--- src/rtl/core_pkg.sv ---
// rtl/core_pkg.sv - shared fetch-stage types and constants
package core_pkg;

  localparam int XLEN = 32;
  localparam int ILEN = 32;

  typedef enum logic [1:0] {S_BOOT, S_REQ, S_WAIT, S_HOLD} fetch_state_e;

  typedef enum logic [1:0] {NONE, TRAP, MRET, BRANCH} redirect_src_e;

  typedef struct packed {
    logic [XLEN-1:0] pc;
    logic [ILEN-1:0] instr;
    logic            err;
  } fetch_buf_t;

  function automatic logic [XLEN-1:0] word_align(input logic [XLEN-1:0] addr);
    return {addr[XLEN-1:2], 2'b00};
  endfunction

endpackage

--- src/rtl/fetch_ctrl_if.sv ---
// rtl/fetch_ctrl_if.sv - instruction memory port and IF/ID buffer handshake
interface fetch_ctrl_if;
  import core_pkg::*;

  logic            imem_req_valid_o;
  logic            imem_req_ready_i;
  logic [XLEN-1:0] imem_req_addr_o;
  logic            imem_rsp_valid_i;
  logic [ILEN-1:0] imem_rsp_data_i;
  logic            imem_rsp_err_i;
  logic            if_valid_o;
  logic            if_ready_i;
  logic [XLEN-1:0] if_pc_o;
  logic [ILEN-1:0] if_instr_o;
  logic            if_err_o;

  modport master (
    output imem_req_valid_o, imem_req_addr_o,
    input  imem_req_ready_i, imem_rsp_valid_i, imem_rsp_data_i, imem_rsp_err_i,
    output if_valid_o, if_pc_o, if_instr_o, if_err_o,
    input  if_ready_i
  );

  modport slave (
    input  imem_req_valid_o, imem_req_addr_o,
    output imem_req_ready_i, imem_rsp_valid_i, imem_rsp_data_i, imem_rsp_err_i,
    input  if_valid_o, if_pc_o, if_instr_o, if_err_o,
    output if_ready_i
  );

endinterface

--- src/rtl/pc_redirect_sel.sv ---
// rtl/pc_redirect_sel.sv - priority select of PC redirect: trap > mret > branch
module pc_redirect_sel
  import core_pkg::*;
(
  input  logic            trap,
  input  logic [XLEN-1:0] trap_vector,
  input  logic            mret,
  input  logic [XLEN-1:0] mepc,
  input  logic            branch,
  input  logic [XLEN-1:0] branch_target,
  output logic            redirect,
  output logic [XLEN-1:0] target,
  output redirect_src_e   src
);

  assign redirect = trap | mret | branch;

  always_comb begin
    src    = NONE;
    target = '0;
    if (trap) begin
      src    = TRAP;
      target = word_align(trap_vector);
    end else if (mret) begin
      src    = MRET;
      target = word_align(mepc);
    end else if (branch) begin
      src    = BRANCH;
      target = word_align(branch_target);
    end
  end

endmodule

--- src/rtl/fetch_ctrl.sv ---
// rtl/fetch_ctrl.sv - PC owner and single-outstanding instruction fetch sequencer
module fetch_ctrl
  import core_pkg::*;
#(
  parameter logic [XLEN-1:0] BOOT_ADDR = 32'h0000_0000
) (
  input  logic            clk_i,
  input  logic            rst_ni,
  fetch_ctrl_if.master    bus,
  input  logic            stall_i,
  input  logic            trap_i,
  input  logic [XLEN-1:0] trap_vector_i,
  input  logic            mret_i,
  input  logic [XLEN-1:0] mepc_i,
  input  logic            branch_taken_i,
  input  logic [XLEN-1:0] branch_target_i,
  output logic            flush_o
);

  localparam logic [1:0] ST_BOOT = S_BOOT;
  localparam logic [1:0] ST_REQ  = S_REQ;
  localparam logic [1:0] ST_WAIT = S_WAIT;
  localparam logic [1:0] ST_HOLD = S_HOLD;

  logic [1:0]      state_q, state_d;
  logic [XLEN-1:0] pc_q, pc_d, req_addr_q, target;
  logic            discard_q, redirect, req_fire, if_fire;
  redirect_src_e   redirect_src;
  fetch_buf_t      buf_q;

  pc_redirect_sel u_redirect_sel (
    .trap          (trap_i),
    .trap_vector   (trap_vector_i),
    .mret          (mret_i),
    .mepc          (mepc_i),
    .branch        (branch_taken_i),
    .branch_target (branch_target_i),
    .redirect      (redirect),
    .target        (target),
    .src           (redirect_src)
  );

  assign req_fire = (state_q == ST_REQ) && bus.imem_req_ready_i;
  assign if_fire  = (state_q == ST_HOLD) && bus.if_ready_i && !stall_i && !redirect;

  // Once a redirect has marked the pending fetch stale, pc_q already holds the target.
  always_comb begin
    pc_d = pc_q;
    if (redirect_src != NONE) begin
      pc_d = target;
    end else if (req_fire && !discard_q) begin
      pc_d = req_addr_q + 32'd4;
    end
  end

  always_comb begin
    state_d = state_q;
    case (state_q)
      ST_BOOT: state_d = ST_REQ;
      ST_REQ:  if (bus.imem_req_ready_i) state_d = ST_WAIT;
      ST_WAIT: if (bus.imem_rsp_valid_i) state_d = (discard_q || redirect) ? ST_REQ : ST_HOLD;
      ST_HOLD: if (redirect || if_fire) state_d = ST_REQ;
      default: state_d = ST_BOOT;
    endcase
  end

  always_ff @(posedge clk_i or negedge rst_ni) begin
    if (!rst_ni) begin
      state_q    <= ST_BOOT;
      pc_q       <= BOOT_ADDR;
      req_addr_q <= BOOT_ADDR;
      discard_q  <= 1'b0;
      buf_q      <= '0;
    end else begin
      state_q <= state_d;
      pc_q    <= pc_d;
      if (state_d == ST_REQ && state_q != ST_REQ) begin
        req_addr_q <= pc_d;
      end
      if (state_q == ST_REQ && redirect) begin
        discard_q <= 1'b1;
      end else if (state_q == ST_WAIT) begin
        if (bus.imem_rsp_valid_i) begin
          discard_q <= 1'b0;
        end else if (redirect) begin
          discard_q <= 1'b1;
        end
      end
      if (state_q == ST_WAIT && state_d == ST_HOLD) begin
        buf_q <= '{pc: req_addr_q, instr: bus.imem_rsp_data_i, err: bus.imem_rsp_err_i};
      end else if (state_q == ST_HOLD && state_d == ST_REQ) begin
        buf_q <= '0;
      end
    end
  end

  assign bus.imem_req_valid_o = (state_q == ST_REQ);
  assign bus.imem_req_addr_o  = req_addr_q;
  assign bus.if_valid_o       = (state_q == ST_HOLD);
  assign bus.if_pc_o          = buf_q.pc;
  assign bus.if_instr_o       = buf_q.instr;
  assign bus.if_err_o         = buf_q.err;
  assign flush_o              = redirect;

endmodule

--- src/flat_wrapper.sv ---
// flat-port wrapper written by rule: the top's interface ports become plain ports
module fetch_ctrl_flat import core_pkg::*;
#(
  parameter logic [XLEN-1:0] BOOT_ADDR = 32'h0000_0000
)
  (clk_i, rst_ni, stall_i, trap_i, trap_vector_i, mret_i, mepc_i, branch_taken_i, branch_target_i, flush_o, bus_imem_req_valid_o, bus_imem_req_addr_o, bus_imem_req_ready_i, bus_imem_rsp_valid_i, bus_imem_rsp_data_i, bus_imem_rsp_err_i, bus_if_valid_o, bus_if_pc_o, bus_if_instr_o, bus_if_err_o, bus_if_ready_i);
  fetch_ctrl_if bus_i ();
  input  logic clk_i;
  input  logic rst_ni;
  input  logic stall_i;
  input  logic trap_i;
  input  logic [XLEN-1:0] trap_vector_i;
  input  logic mret_i;
  input  logic [XLEN-1:0] mepc_i;
  input  logic branch_taken_i;
  input  logic [XLEN-1:0] branch_target_i;
  output logic flush_o;
  output wire logic [$bits(bus_i.imem_req_valid_o)-1:0] bus_imem_req_valid_o;
  output wire logic [$bits(bus_i.imem_req_addr_o)-1:0] bus_imem_req_addr_o;
  input wire logic [$bits(bus_i.imem_req_ready_i)-1:0] bus_imem_req_ready_i;
  input wire logic [$bits(bus_i.imem_rsp_valid_i)-1:0] bus_imem_rsp_valid_i;
  input wire logic [$bits(bus_i.imem_rsp_data_i)-1:0] bus_imem_rsp_data_i;
  input wire logic [$bits(bus_i.imem_rsp_err_i)-1:0] bus_imem_rsp_err_i;
  output wire logic [$bits(bus_i.if_valid_o)-1:0] bus_if_valid_o;
  output wire logic [$bits(bus_i.if_pc_o)-1:0] bus_if_pc_o;
  output wire logic [$bits(bus_i.if_instr_o)-1:0] bus_if_instr_o;
  output wire logic [$bits(bus_i.if_err_o)-1:0] bus_if_err_o;
  input wire logic [$bits(bus_i.if_ready_i)-1:0] bus_if_ready_i;
  assign bus_imem_req_valid_o = bus_i.imem_req_valid_o;
  assign bus_imem_req_addr_o = bus_i.imem_req_addr_o;
  assign bus_i.imem_req_ready_i = bus_imem_req_ready_i;
  assign bus_i.imem_rsp_valid_i = bus_imem_rsp_valid_i;
  assign bus_i.imem_rsp_data_i = bus_imem_rsp_data_i;
  assign bus_i.imem_rsp_err_i = bus_imem_rsp_err_i;
  assign bus_if_valid_o = bus_i.if_valid_o;
  assign bus_if_pc_o = bus_i.if_pc_o;
  assign bus_if_instr_o = bus_i.if_instr_o;
  assign bus_if_err_o = bus_i.if_err_o;
  assign bus_i.if_ready_i = bus_if_ready_i;
  fetch_ctrl #(.BOOT_ADDR(BOOT_ADDR)) u_core (.clk_i(clk_i), .rst_ni(rst_ni), .bus(bus_i), .stall_i(stall_i), .trap_i(trap_i), .trap_vector_i(trap_vector_i), .mret_i(mret_i), .mepc_i(mepc_i), .branch_taken_i(branch_taken_i), .branch_target_i(branch_target_i), .flush_o(flush_o));
endmodule
--- config.mk ---
export PLATFORM = ihp-sg13g2
export DESIGN_NAME = fetch_ctrl_flat
export DESIGN_NICKNAME = d
export VERILOG_FILES = /design/src/rtl/core_pkg.sv /design/src/rtl/fetch_ctrl_if.sv /design/src/rtl/pc_redirect_sel.sv /design/src/rtl/fetch_ctrl.sv /design/src/flat_wrapper.sv
export SDC_FILE = /design/constraint.sdc
export NUM_CORES = 1
export LEC_CHECK = 0
export ABC_AREA = 1
export BUFFER_PORTS_ARGS = -buffer_cell sg13g2_buf_2
export CAP_MARGIN = 0
export CORE_MARGIN = 25
export CORE_UTILIZATION = 35
export DETAILED_ROUTE_END_ITERATION = 8
export SKIP_CTS_REPAIR_TIMING = 1
export SKIP_LAST_GASP = 1
export SLEW_MARGIN = 20
export SYNTH_ARGS = -nofsm -noshare
export SYNTH_HDL_FRONTEND = slang
export SYNTH_SLANG_ARGS = --single-unit
--- constraint.sdc ---
create_clock -name clk_i -period 3.3 [get_ports clk_i]
set_input_delay 0.33 -clock clk_i [delete_from_list [all_inputs] [get_ports clk_i]]
set_output_delay 0.33 -clock clk_i [all_outputs]
set_load 0.02 [all_outputs]
==> results of run 1 <==
## state kept, by name, summed over array words and instances (netlist names)
register	count
u_core.bus.if_instr_o	32
u_core.bus.if_err_o	1
u_core.state_q	2
u_core.bus.imem_req_addr_o	32
u_core.discard_q	1
u_core.pc_q	32
u_core.bus.if_pc_o	32
## area by class of cell
cell class	count	share of cell area
clock inverter	4	0.00143
multi-input combinational	466	0.269
timing repair buffer	315	0.178
inverter	80	0.0289
clock buffer	49	0.0986
sequential	132	0.424
## kinds of logic (layout without fill, tap and decap cells)
logic type	Yosys count	count (layout)	share of synthesized area
flip-flops	132	132	0.566
AND/OR/NAND/NOR	213	213	0.143
buffers and inverters	124	448	0.0751
XOR/XNOR	13	13	0.0165
AO/OA/AOI/OAI	240	240	0.200
## cells in the mapped netlist
cell	n
a21o_1	11
a21oi_1	37
a221oi_1	12
buf_1	36
buf_2	1
buf_4	2
buf_8	5
dfrbpq_1	132
inv_1	77
inv_2	3
nand2_1	166
nand2b_1	5
nand3_1	4
nand4_1	5
nor2_1	23
nor2b_1	4
nor3_1	1
nor3_2	5
o21ai_1	180
xnor2_1	13
## stage by stage
| step | hold WS, ns | power (mW) | area, um^2 | cells | setup WS (ns) |
|---|---|---|---|---|---|
| 2_1_floorplan | 0.270 | 3.56 | 11400 | 722 | 0.682 |
| 6_report | 0.137 | 6.13 | 15300 | 1046 | 0.347 |
| 5_1_grt | 0.113 | 6.41 | 15300 | 1046 | 0.0395 |
| 3_3_place_gp | 0.277 | 4.13 | 13700 | 988 | 0.354 |
| 4_1_cts | 0.108 | 6.18 | 15200 | 1041 | 0.218 |
| 3_5_place_dp | 0.281 | 4.14 | 13700 | 988 | 0.221 |
## per-layer routing
metal	track usage	routed length [um]	vias up
Metal4	0.00185	505	0
Metal2	0.169	15800	2688
Metal1	-	-	3136
Metal5	0	0	-
Metal3	0.133	14900	82
## power groups by stage
stage	clock network, mW	registers [mW]	logic (mW)
after CTS	2.04	2.84	1.30
after detailed placement	0	2.86	1.29
after global placement	0	2.85	1.28
after floorplan	0	3.02	0.536
final	2.02	2.84	1.27
after global routing	2.12	2.88	1.41
## worst register-to-register path, stage by stage, from the launching register on
cell and delay, ns:
dfrbpq_1 0.20, nand3_1 0.21, nor3_2 0.20, nand4_1 0.14
buf_2 0.12, nor3_2 0.14, nand4_1 0.19, nor3_2 0.17
nand4_1 0.18, buf_2 0.13, nor3_2 0.17, nand4_1 0.29
nor3_2 0.22, nand2_1 0.13, xnor2_1 0.11, nor2_1 0.07
o21ai_1 0.07, nand2_1 0.04, nand2_1 0.05
## worst paths after layout
| path | startpoint | endpoint | slack [ns] |
|---|---|---|---|
| max in group asynchronous | rst_ni | u_core.bus.imem_req_addr_o[2]$_DFFE_PN0P_ | 2.30 |
| worst min-delay path | bus_imem_req_ready_i | u_core.state_q[0]$_DFF_PN0_ | 0.14 |
| worst max register to register | u_core.bus.imem_req_addr_o[3]$_DFFE_PN0P_ | u_core.bus.imem_req_addr_o[28]$_DFFE_PN0P_ | 0.35 |
| worst min register to register | u_core.bus.if_instr_o[29]$_DFFE_PN0P_ | u_core.bus.if_instr_o[29]$_DFFE_PN0P_ | 0.29 |
| worst max-delay path | u_core.bus.imem_req_addr_o[3]$_DFFE_PN0P_ | u_core.bus.imem_req_addr_o[28]$_DFFE_PN0P_ | 0.35 |
| min in group asynchronous | rst_ni | u_core.bus.if_pc_o[18]$_DFFE_PN0P_ | 0.24 |
==> metrics, run 1 <==
run status=complete, but fails checks; failing checks=max-fanout violations; Comb pwr share=0.208; Post-Syn Instances=722; initial antenna violation count=0; synth warn=1; Layout Nets=1182; die width=231 um; Area contributors post-synth=dfrbpq_1, o21ai_1, nand2_1; CTS tree=done; HPWL Detailed=25000 um; cell repeated most along the worst path=nor3_2; Hold Vio Cnt, Final=0; Peak VDD IR=0.00902 V; DRC viols=0; post-DR vias/cell=5.65; most frequent cells in the layout=buf_2, o21ai_1, nand2_1; Crit. path cell count=18; worst hold-check path type=in2reg; CP max-delay cell=nand4_1; pwr dens=402 nW/um^2; syn nets=860; final count of pins violating max slew=0; CTS max path bufs=3; GRT Resource Usage Total=0.0752; Critical path buffers and inverters=2; vias in the first global route=6275; CTS sink count=132; post-route ant nets=0; kind of critical path=reg2reg; Yosys cell types=20; Critical Path Max Stage Delay=0.29 ns; IO Count=238; overall die area=53200 um^2; Largest delay share family, worst path=simple AND/OR/NAND/NOR gates; max cap viols=0; gpl congestion=0.563; Int Pwr=4.56 mW; CTS H-tree depth=5; Setup crit end kind=register; Min-Delay Path Depth=2; post-route clock period utilization=0.895; WL final=31200 um; #FFs+latches synth=132; initial drt markers=249; pin count of the biggest net entering global routing=17; Arrival @ worst endpoint=3.20 ns; Net Switching=1.57 mW; crit path max fanout=5; Die Ht=231 um; Net Sw Frac=0.256; Congestion Overflow GR=0; share of layout cells above drive strength 1=0.279; routed len/inst=29.8 um; register area share after synthesis=0.566; static leakage=1140 nW; # diodes=0; critical path launch point type=register; R2R depth=18; Worst Skew=0.00708 ns; core area=32000 um^2; Setup TNS=0 ns; Post-Syn Area=11400 um^2; Finish-stage setup viols=0; fillers=1918; total CTS buffers=49; later-pin clock latency in the skew report=0.37 ns; Fmax achieved=0.339 GHz; Cell Rows=47; # Taps=0; RSZ-0062 raised after global routing=no; root buf cell=buf_8; Vias=5906; slew of the pin with the lowest slew margin=0.367 ns; DR pass1 iterations=4; Synth top area share=0.566; crit-path cells=nand3_1, nor3_2, nand4_1, buf_2, nor3_2, nand4_1, nor3_2, nand4_1, buf_2, nor3_2, nand4_1, nor3_2, nand2_1, xnor2_1, nor2_1, o21ai_1, nand2_1, nand2_1; commonest non-fill, non-tap cell in the layout=buf_2; Clock power frac=0.329; WP data required=3.55 ns; IO buf count=231; global-route wire length before repair=45500 um; Layout area overhead=33.4%; CTS clk-pin slew, worst paths=0.02 ns; max-fanout violation count=1; multi-input logic area=4110 um^2; Post-Syn Area per Cell=15.8 um^2; Final min period=2.95 ns; slew margin rel.=0.853; Synth area leader=dfrbpq_1; Sequential cell area=6470 um^2; fin util=0.477; Reg power frac=0.464; Initial Utilization=0.357
Power figures use the tool's default switching activity.
==> run 2: changes to the inputs <==
- CORE_UTILIZATION: 35 -> 30
==> run 2 against run 1 <==
  * The flow still finishes with violations (max-fanout violations)
  * Clock skew is 0.0056 ns higher
  * Cell area hardly changed
  * Highest routed layer unchanged
  * Sequential share of layout area hardly changed
  * Count of clock-buffer cells in the layout stayed put
  * Register-to-register slack hardly changed
  * Global-route usage is 0.65 points lower
  * Flip-flop and latch count stayed put
  * Combinational power hardly changed
  * Die area is 13% higher
  * Maximum frequency is 0.37% higher
  * Non-clock buffer count stayed put
  * Total power is 0.48% higher
==> metrics, run 2 (synthesized netlist as in run 1, its figures left out) <==
total power=6.16 mW; Metal4 WL=310 um; Setup TNS=0 ns; Net Switching=1.60 mW; routed len/inst=30.4 um; run status=complete, but fails checks; critical path launch point type=register; Sequential cell area=6470 um^2; core area=37500 um^2; Worst Skew=0.0127 ns; hold_ws=0.128 ns; Die Ht=245 um; Peak VDD IR=0.00479 V; most frequent cells in the layout=buf_2, o21ai_1, nand2_1; overall die area=60100 um^2; # diodes=0; CTS clk-pin slew, worst paths=0.03 ns; # Taps=0; slew margin rel.=0.859; initial antenna violation count=0; share of layout cells above drive strength 1=0.277; Setup crit end kind=register; pwr dens=404 nW/um^2; Layout area overhead=33.4%; Hold Vio Cnt, Final=0; Reg power frac=0.462; post-route ant nets=0; Cell Rows=51; Clock power frac=0.331; total CTS buffers=49; slew of the pin with the lowest slew margin=0.354 ns; vias in the first global route=6163; Final min period=2.94 ns; gpl congestion=0.575; CTS H-tree depth=5; static leakage=1490 nW; later-pin clock latency in the skew report=0.37 ns; WP data required=3.56 ns; die width=245 um; IO Count=238; Finish-stage setup viols=0; Fmax achieved=0.340 GHz; Metal2 Wirelength=16600 um; final count of pins violating max slew=0; pin count of the biggest net entering global routing=17; GRT Resource Usage Total=0.0688; Arrival @ worst endpoint=3.20 ns; Net Sw Frac=0.259; Detail Route Metal3 WL=14900 um; max cap viols=0; Congestion Overflow GR=0; post-route clock period utilization=0.891; post-DR vias/cell=5.63; kind of critical path=reg2reg; worst hold-check path type=in2reg; Comb pwr share=0.207; CTS tree=done; CTS max path bufs=3; IO buf count=231; Int Pwr=4.56 mW; initial drt markers=207; Layout Nets=1182; WL final=31800 um; DRC viols=0; Vias=5887; multi-input logic area=4110 um^2; Initial Utilization=0.305; failing checks=max-fanout violations; global-route wire length before repair=46200 um; fillers=2342; crit path max fanout=5; commonest non-fill, non-tap cell in the layout=buf_2; HPWL Detailed=25800 um; max-fanout violation count=1; DR pass1 iterations=4; CTS sink count=132; root buf cell=buf_8
-- run 2: cell count changes in the layout (fill, tap and decap cells not counted) --
cell,delta
buf_1,+2
buf_2,-2
-- run 2: final cells by class --
type / instances / share of cell area
timing repair buffer: 315 / 0.178
clock inverter: 4 / 0.00143
clock buffer: 49 / 0.0986
multi-input combinational: 466 / 0.269
inverter: 80 / 0.0289
sequential: 132 / 0.424
-- run 2: worst max-delay path, stage by stage, from the launching register on --
cell and delay, ns:
dfrbpq_1 0.20, nand3_1 0.22, nor3_2 0.18, nand4_1 0.26, nor3_2 0.20, nand4_1 0.20
nor3_2 0.18, nand4_1 0.14, buf_2 0.12, nor3_2 0.15, nand4_1 0.29, nor3_2 0.21
nand2_1 0.12, xnor2_1 0.09, nor2_1 0.04, o21ai_1 0.11, nand2_1 0.07, nand2_1 0.03
-- run 2: path summary, 6_finish.rpt --
check | startpoint | to | slack (ns) | cells past startpoint
max in group asynchronous | rst_ni | u_core.bus.if_instr_o[6]$_DFFE_PN0P_ | 2.22 | 5
hold reg to reg | u_core.bus.if_instr_o[2]$_DFFE_PN0P_ | u_core.bus.if_instr_o[2]$_DFFE_PN0P_ | 0.29 | 2
setup reg to reg | u_core.bus.imem_req_addr_o[3]$_DFFE_PN0P_ | u_core.bus.imem_req_addr_o[28]$_DFFE_PN0P_ | 0.36 | 17
setup / recovery | u_core.bus.imem_req_addr_o[3]$_DFFE_PN0P_ | u_core.bus.imem_req_addr_o[28]$_DFFE_PN0P_ | 0.36 | 17
min in group asynchronous | rst_ni | u_core.pc_q[23]$_DFF_PN0_ | 0.20 | 1
hold / removal | bus_imem_req_ready_i | u_core.state_q[0]$_DFF_PN0_ | 0.13 | 2
-- run 2: power by group through the flow --
| stage | clock network [mW] | registers [mW] | logic, mW |
|---|---|---|---|
| final | 2.04 | 2.85 | 1.28 |
| after global routing | 2.14 | 2.88 | 1.42 |
| after CTS | 2.05 | 2.85 | 1.30 |
| after detailed placement | 0 | 2.86 | 1.30 |
| after global placement | 0 | 2.85 | 1.29 |
| after floorplan | 0 | 3.02 | 0.536 |
-- run 2: routing by layer --
layer   global-route usage  share of wire
Metal5                   0              0
Metal4            0.000142         0.0097
Metal3               0.117           0.47
Metal2               0.162           0.52
-- run 2: metrics by stage --
stage	cell area, um^2	utilization	cells	setup slack [ns]
after floorplan	11400	-	722	0.682
after global placement	13700	0.366	990	0.345
after detailed placement	13700	0.366	990	0.292
after CTS	15200	0.406	1043	0.243
after global routing	15200	0.407	1046	-0.00482
final	15200	0.407	1046	0.358
==> run 3: changes to the inputs <==
- SYNTH_HIERARCHICAL: not set -> 1
- TNS_END_PERCENT: not set -> 1
==> run 3 against run 2 <==
  * The run still ends with max-fanout violations unresolved
  * Synthesized cell count increased by 9.0%
  * Flip-flop and latch count did not move
  * Synthesized area grew 5.9%
  * Die area up 4.7%
  * Global-route usage increased by 0.23 points
  * Clock power about the same
  * First-iteration DRC count rose by 56%
  * Clock skew down 0.0064 ns
  * Non-clock buffer count rose by 10
  * Critical endpoint is now u_core/bus.imem_req_addr_o[30]$_DFFE_PN0P_
  * Largest cell class unchanged
  * Largest power group unchanged
==> metrics, run 3 <==
Synth area leader=dfrbpq_1; CTS tree=done; vias in the first global route=6588; Post-Syn Instances=787; Final min period=2.89 ns; Cell Area, Placed=14200 um^2; # diodes=0; most frequent cell after synthesis=nand2_1; WP data required=3.55 ns; crit path max fanout=6; CTS sink count=132; post-route clock period utilization=0.876; Metal2 Use GR=0.162; fillers=2515; Finish-stage setup viols=0; CTS H-tree depth=5; RSZ-0062 raised after global routing=no; commonest non-fill, non-tap cell in the layout=buf_2; DRC viols=0; total power=6.26 mW; GRT Resource Usage Total=0.0710; final count of pins violating max slew=0; Finished Cell Area=15700 um^2; Setup crit end kind=register; IO Count=238; die width=251 um; initial drt markers=323; GR peak layer=Metal2; multi-input logic area=4370 um^2; R2R depth=18; Peak VDD IR=0.00741 V; static leakage=1560 nW; Post-synth top flop=dfrbpq_1; run status=complete, but fails checks; failing checks=max-fanout violations; root buf cell=buf_8; critical path launch point type=register; post-DR vias/cell=5.63; global-route wire length before repair=49500 um; Worst Skew=0.00624 ns; slew of the pin with the lowest slew margin=0.507 ns; core area=39300 um^2; Min-Delay Path Depth=3; WL final=34300 um; Yosys cell types=25; max-fanout violation count=1; Synth top area share=0.534; pwr dens=397 nW/um^2; Post-Syn Area=12100 um^2; initial antenna violation count=0; overall die area=62900 um^2; Setup TNS=0 ns; Layout area overhead=30.1%; register area share after synthesis=0.534; Cell Rows=52; Arrival @ worst endpoint=3.14 ns; Hold Vio Cnt, Final=0; DR pass1 iterations=4; Layout Nets=1249; post-route ant nets=0; # Taps=0; CTS max path bufs=3; HPWL Detailed=28000 um; Post-Syn Area per Cell=15.4 um^2; Vias=6270; Metal4 track demand over resource=0.00104; slew margin rel.=0.798; Die Ht=251 um; worst hold-check path type=in2reg; Metal3 usage=0.124; CTS clk-pin slew, worst paths=0.02 ns; Congestion Overflow GR=0; pin count of the biggest net entering global routing=17; total CTS buffers=49; synth warn=5; Sequential cell area=6470 um^2; max cap viols=0; IO buf count=231; later-pin clock latency in the skew report=0.37 ns; Fmax achieved=0.346 GHz; Initial Utilization=0.308; gpl congestion=0.599; Commonest cells post-synth=nand2_1, dfrbpq_1, o21ai_1; routed len/inst=30.8 um; Area contributors post-synth=dfrbpq_1, o21ai_1, nand2_1; most frequent cells in the layout=buf_2, nand2_1, dfrbpq_1; #FFs+latches synth=132; kind of critical path=reg2reg; share of layout cells above drive strength 1=0.265
==> run 3: worst paths after layout <==
kind | startpoint | end | slack, ns
worst min-delay path | bus_imem_rsp_data_i[7] | u_core/bus.if_instr_o[7]$_DFFE_PN0P_ | 0.14
worst max register to register | u_core/bus.imem_req_addr_o[3]$_DFFE_PN0P_ | u_core/bus.imem_req_addr_o[30]$_DFFE_PN0P_ | 0.41
worst max-delay path | u_core/bus.imem_req_addr_o[3]$_DFFE_PN0P_ | u_core/bus.imem_req_addr_o[30]$_DFFE_PN0P_ | 0.41
min in group asynchronous | rst_ni | u_core/bus.if_err_o$_DFFE_PN0P_ | 0.22
max in group asynchronous | rst_ni | u_core/pc_q[1]$_DFF_PN0_ | 2.26
worst min register to register | u_core/bus.if_instr_o[28]$_DFFE_PN0P_ | u_core/bus.if_instr_o[28]$_DFFE_PN0P_ | 0.29
==> run 3: critical path, stage by stage (launching register included) <==
cell and delay [ns]:
dfrbpq_1 0.21, nand3_1 0.19, nor3_2 0.14, nand4_1 0.13, buf_4 0.12, nor3_2 0.13
nand4_1 0.13, buf_2 0.12, nor3_2 0.14, nand4_1 0.31, nor3_2 0.19, nand4_1 0.24
nor3_2 0.24, nand2_1 0.13, nand2_1 0.06, a21oi_1 0.07, o21ai_1 0.13, nand2_1 0.07
nand2_1 0.04
==> run 3: logic make-up after synthesis <==
logic type | count (synthesis) | synth area share
flip-flops | 132 | 0.534
buffers and inverters | 151 | 0.105
AO/OA/AOI/OAI | 244 | 0.187
AND/OR/NAND/NOR | 253 | 0.166
other | 1 | 0.000599
XOR/XNOR | 6 | 0.00719
==> run 3: stage by stage <==
step / cells / hold WS (ns) / util / setup slack, ns
global route: 1113 / 0.102 / 0.400 / 0.0998
floorplan: 788 / 0.283 / - / 0.728
CTS: 1108 / 0.103 / 0.399 / 0.146
detailed placement: 1055 / 0.281 / 0.360 / 0.179
global placement: 1055 / 0.278 / 0.360 / 0.298
finish: 1113 / 0.137 / 0.400 / 0.411
==> run 3: power by group <==
part | switching (mW) | internal (mW) | total [mW]
Clock | 0.591 | 1.44 | 2.03
Combinational | 0.890 | 0.456 | 1.35
Sequential | 0.162 | 2.72 | 2.88
==> run 3: layer usage <==
metal   vias up  wire length [um]
Metal5        -                 0
Metal2     2823             17100
Metal3      100             16600
Metal4        0               570
Metal1     3347                 -
==> run 3: layout make-up <==
class	instances	area share
clock inverters	4	0.00138
inverters	98	0.0361
multi-input cells	503	0.277
tie cells	2	0.000922
repair buffers	325	0.178
clock buffers	49	0.0955
flip-flops and latches	132	0.411
